**config.mk**
```make
export PLATFORM = ihp-sg13g2
export DESIGN_NAME = ddr_wr_sched
export DESIGN_NICKNAME = d
export VERILOG_FILES = /design/src/rtl/ddr_wr_sched.sv
export SDC_FILE = /design/constraint.sdc
export NUM_CORES = 1
export LEC_CHECK = 0
export BUFFER_PORTS_ARGS = -buffer_cell sg13g2_buf_2
export CELL_PAD_IN_SITES_DETAIL_PLACEMENT = 1
export CELL_PAD_IN_SITES_GLOBAL_PLACEMENT = 2
export CORE_UTILIZATION = 39
export DETAILED_ROUTE_END_ITERATION = 10
export GPL_TIMING_DRIVEN = 0
export MAX_ROUTING_LAYER = Metal4
export PLACE_DENSITY = 0.84
export SKIP_LAST_GASP = 1
export SLEW_MARGIN = 10
export SYNTH_ARGS = -nofsm -noshare
export SYNTH_HDL_FRONTEND = slang
export SYNTH_SLANG_ARGS = --single-unit
```
**constraint.sdc**
```tcl
create_clock -name ddr_clk -period 11.4 [get_ports ddr_clk]
set_input_delay 0.57 -clock ddr_clk [delete_from_list [all_inputs] [get_ports ddr_clk]]
set_output_delay 0.57 -clock ddr_clk [all_outputs]
set_load 0.005 [all_outputs]
```
**src/rtl/ddr_wr_sched.sv**
```systemverilog
// DDR write scheduler: pops one address + two 256-bit beats per transaction
// and hands them to the MIG write-data and command ports in bursts.
module ddr_wr_sched #(
    parameter int MAX_BURST = 8,
    parameter int VALID_TO  = 8
) (
    input  logic         ddr_clk,
    input  logic         sys_rst,
    input  logic         phy_init_done_i,
    input  logic         wr_grant_i,
    output logic         wr_req_o,
    output logic         wr_addr_fifo_rd_en,
    input  logic [29:0]  wr_addr_fifo_data_out,
    input  logic         wr_addr_fifo_valid,
    input  logic         wr_addr_fifo_empty,
    output logic         wr_ddr_fifo_rd_en,
    input  logic [255:0] wr_ddr_fifo_data_out,
    input  logic         wr_ddr_fifo_valid,
    input  logic [8:0]   wr_ddr_fifo_rd_count,
    output logic         app_en,
    output logic [2:0]   app_cmd,
    output logic [29:0]  app_addr,
    input  logic         app_rdy,
    output logic         app_wdf_wren,
    output logic [255:0] app_wdf_data,
    output logic         app_wdf_end,
    input  logic         app_wdf_rdy,
    output logic         wr_err_o
);

    typedef enum logic [2:0] {
        IDLE, POP, LD0, LD1, WDF0, WDF1, CMD
    } state_t;

    localparam logic [7:0] TO_LAST = 8'(VALID_TO - 1);
    localparam logic [7:0] BURST_MAX = 8'(MAX_BURST);

    state_t        state, state_n;
    logic [7:0]    burst_cnt, burst_n, wait_cnt;
    logic [29:0]   addr_q;
    logic [255:0]  beat0_q, beat1_q;
    logic          have_addr, have_beat0;
    logic          pop2, wr_req_q, err_q;
    logic          eligible, addr_ok, beat0_ok, timeout, loading;

    assign eligible = phy_init_done_i & ~wr_addr_fifo_empty
                    & (wr_ddr_fifo_rd_count >= 9'd2);
    assign addr_ok  = have_addr | wr_addr_fifo_valid;
    assign beat0_ok = have_beat0 | wr_ddr_fifo_valid;
    assign timeout  = (wait_cnt == TO_LAST);
    assign burst_n  = burst_cnt + 8'd1;
    assign loading  = (state == LD0) | (state == LD1);

    always_comb begin
        state_n = state;
        case (state)
            IDLE: if (eligible & wr_grant_i) state_n = POP;
            POP:  state_n = LD0;
            LD0: begin
                if (addr_ok & beat0_ok) state_n = LD1;
                else if (timeout)       state_n = IDLE;
            end
            LD1: begin
                if (wr_ddr_fifo_valid)  state_n = WDF0;
                else if (timeout)       state_n = IDLE;
            end
            WDF0: if (app_wdf_rdy) state_n = WDF1;
            WDF1: if (app_wdf_rdy) state_n = CMD;
            CMD: begin
                if (app_rdy)
                    state_n = (eligible & wr_grant_i & (burst_n < BURST_MAX))
                            ? POP : IDLE;
            end
            default: state_n = IDLE;
        endcase
    end

    always_ff @(posedge ddr_clk or posedge sys_rst) begin
        if (sys_rst) begin
            state      <= IDLE;
            burst_cnt  <= '0;
            wait_cnt   <= '0;
            addr_q     <= '0;
            beat0_q    <= '0;
            beat1_q    <= '0;
            have_addr  <= 1'b0;
            have_beat0 <= 1'b0;
            pop2       <= 1'b0;
            wr_req_q   <= 1'b0;
            err_q      <= 1'b0;
        end else begin
            state    <= state_n;
            wr_req_q <= eligible & (state_n == IDLE);
            // second beat is popped only once the first one has landed
            pop2     <= (state == LD0) & (state_n == LD1);
            if (state == IDLE && state_n == POP)
                burst_cnt <= '0;
            else if (state == CMD && app_rdy)
                burst_cnt <= burst_n;
            if (loading && state_n == state)
                wait_cnt <= wait_cnt + 8'd1;
            else
                wait_cnt <= '0;
            if (loading && state_n == IDLE)
                err_q <= 1'b1;
            if (state == POP) begin
                have_addr  <= 1'b0;
                have_beat0 <= 1'b0;
            end
            if (state == LD0) begin
                if (wr_addr_fifo_valid && !have_addr) begin
                    addr_q    <= wr_addr_fifo_data_out;
                    have_addr <= 1'b1;
                end
                if (wr_ddr_fifo_valid && !have_beat0) begin
                    beat0_q    <= wr_ddr_fifo_data_out;
                    have_beat0 <= 1'b1;
                end
            end
            if (state == LD1 && wr_ddr_fifo_valid)
                beat1_q <= wr_ddr_fifo_data_out;
        end
    end

    assign wr_req_o           = wr_req_q;
    assign wr_addr_fifo_rd_en = (state == POP);
    assign wr_ddr_fifo_rd_en  = (state == POP) | pop2;
    assign app_en             = (state == CMD);
    assign app_cmd            = 3'b000;
    assign app_addr           = (state == CMD) ? addr_q : '0;
    assign app_wdf_wren       = (state == WDF0) | (state == WDF1);
    assign app_wdf_end        = (state == WDF1);
    assign app_wdf_data       = (state == WDF0) ? beat0_q
                              : (state == WDF1) ? beat1_q : '0;
    assign wr_err_o           = err_q;

endmodule

```
==> results.md, run 1 <==
* Status: complete, but fails checks
* Violated checks: max-fanout violations
* Post-synthesis mux area share at 0.207
* Xor/xnor cell area share of the yosys netlist at 0.00367
* Clock buffer depth at 3
* Post-synth cell types at 32
* Commonest cells after routing, fill and taps aside: 628 x buf_2, 566 x dfrbpq_1, 543 x mux2_1, 352 x buf_1, 267 x nand2_1
* Setup bufs post-CTS at 0
* CTS Root Cell: buf_16
* Die area at 0.147 mm²
* CTS Hold Bufs at 0
* CTS clock-pin slew for the worst setup and hold paths at ~30 ps
* Hpwl dp at between 100000 and 150000 µm
* Synth area leaders: dfrbpq_1 58%, mux2_1 21%, a21oi_1 5.0%, nand2b_1 5.0%, nand2_1 4.1%
* Antenna violations before repair at 0
* Internal at 6.28 mW
* Psw at around 1.8 mW
* Worst min path class: reg2reg
* Final setup vio count at 0
* GR Util All Layers at 0.154
* RePlAce Congestion at 0.763
* Compound-gate portion of the synthesized area at 0.0530
* Starting Density at 0.396
* Clk pwr share at 0.231
* Diode count at 0
* Share of layout cells above drive strength 1 at 0.245
* Drt drc at 0
* Die Ht at 384 µm
* Largest net degree at the start of global routing at 17
* Pre-CTS setup slack at approximately 9000 ps
* Clock Skew at ~7.9 ps
* Mapped Cells at 2200
* Net Sw Frac at 0.219
* Cell Rows at 91
* Critical path fanouts, max at 8
* Nets at 3441
* Area of the multi-input gates at 0.0177 mm²
* Filler cell count at 7498
* TritonRoute pass-1 iters at 4
* CP most frequent cell: buf_1
* Fmax at between 300 and 400 MHz
* CP max stage cell: buf_1
* Peak supply drop at approximately 7200 µV
* Seq. cell area at 0.0277 mm²
* Power per Cell Area at 136 mW/mm²
* P_leak at 3990 nW
* Core area at approximately 0.12 mm²
* Cell taking the most area after synthesis: dfrbpq_1
* Flops & latches, synth at about 570
* Vias in the first global route at 22200
* Syn Std Cell Area at ~0.048 mm²
* Pins over their fanout limit at 1
* Initial DRC Count at 880
* CP required at 10830 ps
* Die W at about 380 µm
* CTS tree: built
* Worst setup EP type: output pin
* Measured slew at the worst slew-check pin at 442 ps
* Wire length per cell at 41.2 µm
* RSZ-0062 raised after global routing: no
* Commonest non-fill, non-tap cell in the layout: buf_2
* Minimum clock period at 2710 ps
* Worst path cell trace: buf_4 > buf_2 > buf_1 > buf_2 > buf_1 > buf_1 > buf_1 > nand2_1 > a21oi_1 > buf_2
* PnR worst setup slack at 8690 ps
* Clock latency on the worst-skew pair at 330 ps
* Max capacitance violation total at 0
* # IOs at 600
* Sequential power share at 0.539
* Number of port buffers at 595
* Simple-gate portion of the synthesized area at 0.109
* CTS sink count at 566
* Pins Over Slew Limit at 0
* Synthesis Warnings at 1
* Worst relative slew slack at 0.824
* Post-synth top area share at 0.584
* Synth Area per Inst at 21.6 µm²
* Sequential area share after synthesis at 0.584
* Final core occ at 0.493
* Final-report hold violation count at 0
* CTS Buf Count at 88
* First-pass GRT wire length at 188000 µm
* Detail Route Antenna Nets at 0
* Largest family of logic cells by synthesized area: multiplexers
* Critical path arrival at 2140 ps
* Layout Area Growth over Synthesis at 24.5%
* H-tree Lvls at 4
* Critical path class: reg2out
* Post-cts sizing count at 0
* Total number of vias at 19300
* Total Wirelength at 130000 µm
* Total grt overflow at 0
* CP Launch Type: flip-flop
* Vias per inst at 6.15
* Largest stage delay on the critical path at 270 ps
* Tapcells at 0
* Final period util at 0.238
* Comb power frac at 0.230
==> power groups by stage <==
stage / logic (mW) / clock network (mW) / registers (mW)
floorplan: 1.26 / 0 / 4.35
global placement: 1.71 / 0 / 4.46
detailed placement: 1.85 / 0 / 4.35
CTS: 1.87 / 1.87 / 4.34
global route: 2.03 / 1.94 / 4.40
finish: 1.85 / 1.86 / 4.34
==> synthesized netlist by cell type <==
library cell  instances
buf_8                25
nand2b_1            260
o21ai_1               7
a21oi_1             261
nand4_1               4
tielo                 1
xor2_1                7
nand3_1               9
nor4_1                4
inv_1                 8
mux2_1              543
or2_1                 2
nor2_1                6
xnor2_1               5
buf_2                33
a21oi_2               1
nand3b_1              2
nand2_2               1
nor3_2                1
a221oi_1              1
nor2b_1               8
buf_16                4
buf_1               102
nand2_1             267
and3_1                5
dfrbpq_1            566
and2_1               41
a21o_1                3
buf_4                13
nor3_1                4
and4_1                4
a22oi_1               2
==> critical path: cells and delay by family, from the launching register on <==
kind	cells	cell delay, ps
DFF	1	170
and+or+nand+nor	1	100
AOI/OAI and AO/OA	1	200
buffers and inverters	8	1330
==> state kept, by name, indices dropped and copies added (netlist names) <==
register / cells
have_addr: 1
pop2: 1
wait_cnt: 8
state: 3
wr_req_o: 1
wr_err_o: 1
have_beat0: 1
beat1_q: 256
beat0_q: 256
burst_cnt: 8
addr_q: 30
==> worst paths after layout <==
check	endpoint	slack, ps	startpoint	cells past startpoint
setup reg to reg	beat0_q[6]	9280	state[1]	11
setup / recovery	app_wdf_data[107]	8690	state[0]	10
hold reg to reg	wait_cnt[0]	290	wait_cnt[0]	1
max in group asynchronous	beat1_q[4]	9470	sys_rst	8
min in group asynchronous	beat1_q[198]	1000	sys_rst	5
hold / removal	wait_cnt[0]	290	wait_cnt[0]	1
==> metal layers <==
metal / up-vias / wire (µm) / global-route usage
Metal1: 9817 / - / -
Metal2: 9374 / 66900 / 0.262
Metal3: 140 / 61500 / 0.191
Metal4: 0 / 1190 / 0.000879
Metal5: - / 0 / -
==> cell families after synthesis <==
family                    count (synthesis)
AOI/OAI and AO/OA                       275
xor gates and xnor gates                 12
and+or+nand+nor                         618
buffers and inverters                   185
other                                     1
DFF                                     566
muxes                                   543
==> stage by stage <==
step / cell area [µm²] / cells / setup TNS (ps) / hold slack, ps / power, mW
after floorplan: 47500 / 2202 / 0 / 259 / 5.61
after global placement: 52900 / 2797 / -1234390 / 273 / 6.17
after detailed placement: 54700 / 3047 / 0 / 281 / 6.20
after CTS: 59100 / 3145 / 0 / 288 / 8.08
after global routing: 59100 / 3145 / 0 / 308 / 8.37
final: 59100 / 3145 / 0 / 290 / 8.05
==> cell type report <==
| type | instances | area share |
|---|---|---|
| Sequential cell | 566 | 0.469 |
| Clock buffer | 97 | 0.0744 |
| Tie cell | 3 | 0.000368 |
| Inverter | 8 | 0.000736 |
| Buffer | 177 | 0.0338 |
| Clock inverter | 1 | 0.000123 |
| Timing Repair Buffer | 845 | 0.122 |
| Multi-Input combinational cell | 1448 | 0.300 |
Note: power is estimated with default switching activity, not from simulation.
==> run 2: changes to the inputs <==
- clock period: 11.4 -> 2.7 ns (I/O delays scaled with it)
==> results.md, run 2 (synthesis results as in run 1) <==
* Die area at 0.147 mm² (unchanged)
* Pins over their fanout limit at 1 (unchanged)
* Power per Cell Area at 539 mW/mm² (was 136 mW/mm²)
* Metal4 WL post-DR at 1690 µm (was 1190 µm)
* Critical path class: reg2out (unchanged)
* Violated checks: max-fanout violations (unchanged)
* Post-DP Area at 0.0547 mm² (about the same)
* Post-route cell area at 0.0638 mm² (was 0.0591 mm²)
* Worst setup EP type: output pin (unchanged)
* Critical path fanouts, max at 8 (unchanged)
* CTS tree: built (unchanged)
* Worst min path class: in2reg (was reg2reg)
* Clock buffer depth at 3 (unchanged)
* PnR worst setup slack at 460 ps (was 8690 ps)
* Post-placement cell count at 3044 (was 3047)
* Largest registers: beat0_q (256), beat1_q (256), addr_q (30) (unchanged)
* Final period util at 0.830
* Nets at 3726 (was 3441)
* CP most frequent cell: buf_1 (unchanged)
* Share of layout cells above drive strength 1 at 0.225 (was 0.245)
* Number of port buffers at 595 (unchanged)
* Clock latency on the worst-skew pair at 340 ps (was 330 ps)
* Critical path arrival at 2100 ps (was 2140 ps)
* RSZ-0062 raised after global routing: no (unchanged)
* Total number of vias at 21000 (was 19300)
* Detail Route Antenna Nets at 0 (unchanged)
* Commonest non-fill, non-tap cell in the layout: buf_2 (unchanged)
* CTS Buf Count at 88 (unchanged)
* TritonRoute pass-1 iters at 4 (unchanged)
* Drt drc at 0 (unchanged)
* P_leak at 3760 nW (was 3990 nW)
* RePlAce Congestion at 0.754 (was 0.763)
* Final std cells w/o fill at 3432 (was 3145)
* Vias per inst at 6.12 (was 6.15)
* CTS sink count at 566 (unchanged)
* Final core occ at 0.533 (was 0.493)
* Worst path cell trace: buf_4 > buf_2 > buf_1 > buf_2 > buf_1 > buf_1 > buf_1 > nand2_1 > a21oi_1 > buf_2 (unchanged)
* Total power at 34.4 mW (was 8.05 mW)
* Largest stage delay on the critical path at 240 ps (was 270 ps)
* Pre-CTS setup slack at 471 ps (was 8980 ps)
* Layout Area Growth over Synthesis at 34.4% (was 24.5%)
* Status: complete, but fails checks (unchanged)
* Max capacitance violation total at 0 (unchanged)
* Hpwl dp at 103000 µm (was 105000 µm)
* Fmax at roughly 450 MHz
* Commonest cells after routing, fill and taps aside: 628 x buf_2, 566 x dfrbpq_1, 543 x mux2_1, 349 x buf_1, 288 x dlygate4sd3_1 (was 628 x buf_2, 566 x dfrbpq_1, 543 x mux2_1, 352 x buf_1, 267 x nand2_1)
* Die Ht at 384 µm (unchanged)
* Total Wirelength at 136000 µm (was 130000 µm)
* CP max stage cell: buf_1 (unchanged)
* Tapcells at 0 (unchanged)
* Net Sw Frac at 0.223 (was 0.219)
* Psw at 7.66 mW (was 1.76 mW)
* Hold_ws at 62.1 ps (was 290 ps)
* Wire length per cell at 39.6 µm (was 41.2 µm)
* CP required at 2570 ps (was 10830 ps)
* Clk pwr share at 0.229 (was 0.231)
* Metal2 Wirelength at 71700 µm (was 66900 µm)
* Clock Skew at 7.97 ps (was 7.90 ps)
* Starting Density at 0.396 (unchanged)
* Die W at 384 µm (unchanged)
* Measured slew at the worst slew-check pin at 497 ps (was 442 ps)
* Worst relative slew slack at 0.802 (was 0.824)
* Total grt overflow at 0 (unchanged)
* H-tree Lvls at 4 (unchanged)
* First-pass GRT wire length at 199000 µm (was 188000 µm)
* Peak supply drop at 24200 µV (was 7180 µV)
* WL Metal3 at 62700 µm (was 61500 µm)
* CTS Root Cell: buf_16 (unchanged)
* GR Util All Layers at 0.162 (was 0.154)
* Pins Over Slew Limit at 0 (unchanged)
* CP Launch Type: flip-flop (unchanged)
* Comb power frac at 0.238 (was 0.230)
* Vias in the first global route at 23700 (was 22200)
* Final setup vio count at 0 (unchanged)
* Antenna violations before repair at 2 (was 0)
* Final-report hold violation count at 0 (unchanged)
* CTS clock-pin slew for the worst setup and hold paths at 30 ps (about the same)
* Cell Rows at 91 (unchanged)
* Initial DRC Count at 1070 (was 880)
* Setup_tns at 0 ps (unchanged)
* # IOs at 600 (unchanged)
* Internal at 26.7 mW (was 6.28 mW)
* Minimum clock period at 2240 ps
* Core area at 0.120 mm² (unchanged)
* Largest net degree at the start of global routing at 17 (unchanged)
* Sequential power share at 0.533 (was 0.539)
## run 2: cell count changes in the layout (fill, tap and decap cells not counted), sizes merged
cell,previous run,this run
dlygate4sd3,0,288
buf,1119,1116
antennanp,0,2
## run 2: layer usage
| metal | part of all wire | global-route usage | up-vias |
|---|---|---|---|
| Metal5 | 0 | - | - |
| Metal2 | 0.53 | 0.281 | 10400 |
| Metal3 | 0.46 | 0.194 | 234 |
| Metal1 | - | - | 10400 |
| Metal4 | 0.012 | 0.00173 | 0 |
## run 2: final timing paths
path / from / to / slack [ps] / cells past startpoint
worst max-delay path: state[0] / app_wdf_data[45] / 460 / 10
worst min-delay path: wr_addr_fifo_empty / wr_req_o / 60 / 3
worst min register to register: wr_err_o / wr_err_o / 290 / 2
max in group asynchronous: sys_rst / addr_q[13] / 1150 / 8
worst max register to register: state[2] / beat0_q[13] / 520 / 11
min in group asynchronous: sys_rst / wr_err_o / 630 / 5
## run 2: repair_timing
action | in CTS | in global routing
hold buffers | 288 | 0
endpoints found under the hold margin | 545 | 0
setup buffers | 0 | 0
resized for setup | 0 | 0
## run 2: layout make-up
cell class                      instances  area (µm²)
Clock inverter                          1        7.26
Antenna cell                            2        10.9
Timing Repair Buffer                 1130       11900
Multi-Input combinational cell       1448       17700
Clock buffer                           97        4400
Fill cell                            7299       56000
Sequential cell                       566       27700
Tie cell                                3        21.8
Inverter                                8        56.2
Buffer                                177        2000
## run 2: power by group through the flow
stage,Combinational (mW),Clock [mW],Sequential (mW)
after CTS,8.18,7.91,18.3
after detailed placement,7.81,0,18.4
after global placement,7.21,0,18.2
final,8.19,7.88,18.3
after global routing,8.93,8.24,18.6
after floorplan,5.32,0,17.9
## run 2: worst max-delay path, delay by kind of cell (launching register included)
kind                   cells  cell delay (ps)
AOI/OAI and AO/OA          1              170
buffers and inverters      8             1320
DFF                        1              170
and+or+nand+nor            1              100
==> run 3: changes to the inputs <==
- clock period: 2.7 -> 2.35 ns (I/O delays scaled with it)
==> results.md, run 3 (synthesis results as in run 1) <==
* Status: complete, but fails checks (unchanged)
* Violated checks: max-fanout violations (unchanged)
* Vias per inst at 6.12 (about the same)
* CP max stage cell: buf_1 (unchanged)
* CP Launch Type: flip-flop (unchanged)
* Vias in the first global route at 23700 (about the same)
* Crit Reg-Reg Startpoint: state[2] (unchanged)
* Peak supply drop at 27800 µV (was 24200 µV)
* Worst relative slew slack at 0.863 (was 0.802)
* Critical path arrival at 2000 ps (was 2100 ps)
* CTS tree: built (unchanged)
* Hpwl dp at 103000 µm (unchanged)
* Total power at 39.5 mW (was 34.4 mW)
* Power per Cell Area at 619 mW/mm² (was 539 mW/mm²)
* H-tree Lvls at 4 (unchanged)
* Critical path fanouts, max at 8 (unchanged)
* Minimum clock period at approximately 2100 ps
* Psw at 8.81 mW (was 7.66 mW)
* Hold path depth at 4 (was 3)
* Die W at 384 µm (unchanged)
* Detail Route Antenna Nets at 0 (unchanged)
* First-pass GRT wire length at 199000 µm (about the same)
* Seq. cell area at 0.0277 mm² (unchanged)
* # IOs at 600 (unchanged)
* Antenna violations before repair at 2 (unchanged)
* Cell Rows at 91 (unchanged)
* CP required at 2230 ps (was 2570 ps)
* Final std cells w/o fill at 3433 (was 3432)
* Filler cell count at 7300 (was 7299)
* Commonest cells after routing, fill and taps aside: 634 x buf_2, 566 x dfrbpq_1, 543 x mux2_1, 343 x buf_1, 289 x dlygate4sd3_1 (was 628 x buf_2, 566 x dfrbpq_1, 543 x mux2_1, 349 x buf_1, 288 x dlygate4sd3_1)
* Fmax at about 470 MHz
* CTS Root Cell: buf_16 (unchanged)
* CP most frequent cell: buf_1 (unchanged)
* Clock latency on the worst-skew pair at 340 ps (about the same)
* Measured slew at the worst slew-check pin at 343 ps (was 497 ps)
* Final setup vio count at 0 (unchanged)
* Commonest non-fill, non-tap cell in the layout: buf_2 (unchanged)
* CTS Buf Count at 88 (unchanged)
* Sequential power share at 0.533 (about the same)
* Total number of vias at 21000 (about the same)
* RePlAce Congestion at 0.754 (unchanged)
* Initial DRC Count at 1043 (was 1070)
* CTS sink count at 566 (unchanged)
* Delay-heaviest family, CP: buffers and inverters (unchanged)
* Hold Path Sink: state[0] (was wr_req_o)
* R2R cell count at 11 (unchanged)
* Number of port buffers at 595 (unchanged)
* Worst setup EP type: output pin (unchanged)
* CTS clock-pin slew for the worst setup and hold paths at 30 ps (about the same)
* Crit path depth at 10 (unchanged)
* Post-route cell area at 0.0639 mm² (was 0.0638 mm²)
* GR Util All Layers at 0.162 (about the same)
* Share of layout cells above drive strength 1 at 0.227 (was 0.225)
* Crit Reg-Reg Endpoint: beat1_q[208] (was beat0_q[13])
* Worst min path class: in2reg (unchanged)
* Total grt overflow at 0 (unchanged)
* TritonRoute pass-1 iters at 5 (was 4)
* Total Wirelength at 136000 µm (about the same)
* P_leak at 3760 nW (about the same)
* Pins Over Slew Limit at 0 (unchanged)
* RSZ-0062 raised after global routing: no (unchanged)
* Max capacitance violation total at 0 (unchanged)
* Largest registers: beat0_q (256), beat1_q (256), addr_q (30) (unchanged)
* Starting Density at 0.396 (unchanged)
* R2R Setup Slk at 250 ps (was 520 ps)
* Pins over their fanout limit at 1 (unchanged)
* Largest stage delay on the critical path at 280 ps (was 240 ps)
* Layout Area Growth over Synthesis at 34.4% (about the same)
* Die area at 0.147 mm² (unchanged)
* Post-placement cell count at 3044 (unchanged)
* Final-report hold violation count at 0 (unchanged)
* Area of the multi-input gates at 0.0177 mm² (unchanged)
* Wire length per cell at 39.7 µm (was 39.6 µm)
* Comb power frac at 0.238 (about the same)
* Core area at 0.120 mm² (unchanged)
* Tapcells at 0 (unchanged)
* Largest net degree at the start of global routing at 17 (unchanged)
* Clock Skew at 8.37 ps (was 7.97 ps)
* Nets at 3727 (was 3726)
* Post-DP Area at 0.0547 mm² (unchanged)
* Net Sw Frac at 0.223 (about the same)
* Hold_sp: app_wdf_rdy (was wr_addr_fifo_empty)
* Drt drc at 0 (unchanged)
* Clock buffer depth at 3 (unchanged)
* Hold_ws at 132 ps (was 62.1 ps)
* Worst path cell trace: buf_4 > buf_1 > nand2b_1 > buf_1 > buf_1 > buf_1 > buf_1 > buf_1 > a21oi_1 > buf_2 (was buf_4 > buf_2 > buf_1 > buf_2 > buf_1 > buf_1 > buf_1 > nand2_1 > a21oi_1 > buf_2)
* Internal at 30.7 mW (was 26.7 mW)
* Critical path class: reg2out (unchanged)
* Die Ht at 384 µm (unchanged)
* Final period util at 0.902
* Clk pwr share at 0.229 (about the same)
* CP Buf/Inv Count at 8 (unchanged)
run 3: changes by cell type in the layout (fill, tap and decap cells not counted):
cell / change
buf_2: +6
buf_1: -6
dlygate4sd3_1: +1
run 3: worst max path at each step:
stage                        start  slack, ps                end
after global routing      state[0]          5   app_wdf_data[45]
final                     state[2]        230  app_wdf_data[104]
after global placement     sys_rst       -210       beat1_q[148]
after CTS                 state[0]         10  app_wdf_data[108]
after detailed placement  state[2]        120         beat0_q[9]
after floorplan            sys_rst        790          addr_q[0]
run 3: cell type report:
type,count,share of cell area
Antenna cell,2,0.000170
Buffer,177,0.0313
Clock buffer,97,0.0689
Clock inverter,1,0.000114
Inverter,8,0.000881
Multi-Input combinational cell,1448,0.278
Sequential cell,566,0.434
Tie cell,3,0.000341
Timing Repair Buffer,1131,0.187
run 3: per-stage QoR:
step | util | TNS (ps) | worst slack, ps
2_1_floorplan | - | 0 | 786
3_3_place_gp | 0.442 | -14800 | -210
3_5_place_dp | 0.457 | 0 | 121
4_1_cts | 0.533 | 0 | 9.83
5_1_grt | 0.533 | 0 | 4.54
6_report | 0.533 | 0 | 230
run 3: layer usage:
metal	routed length (µm)	GRT usage
Metal2	71900	0.281
Metal3	62800	0.194
Metal4	1470	0.00196
Metal5	0	-
run 3: what timing repair did:
item / CTS / global route
hold buffers: 289 / 0
gates resized for setup: 0 / 6
setup buffers: 0 / 0
endpoints found under the setup margin: 0 / 140
endpoints found under the hold margin: 545 / 0
run 3: power groups by stage:
| stage | logic, mW | registers (mW) | clock network (mW) |
|---|---|---|---|
| after floorplan | 6.11 | 20.6 | 0 |
| after global placement | 8.28 | 21.0 | 0 |
| after detailed placement | 8.97 | 21.1 | 0 |
| after CTS | 9.39 | 21.0 | 9.09 |
| after global routing | 10.3 | 21.4 | 9.46 |
| final | 9.42 | 21.1 | 9.05 |
run 3: tightest hold or removal path: stages:
cell	delay [ps]
buf_2	60
xor2_1	70
a21oi_1	90
nand4_1	60
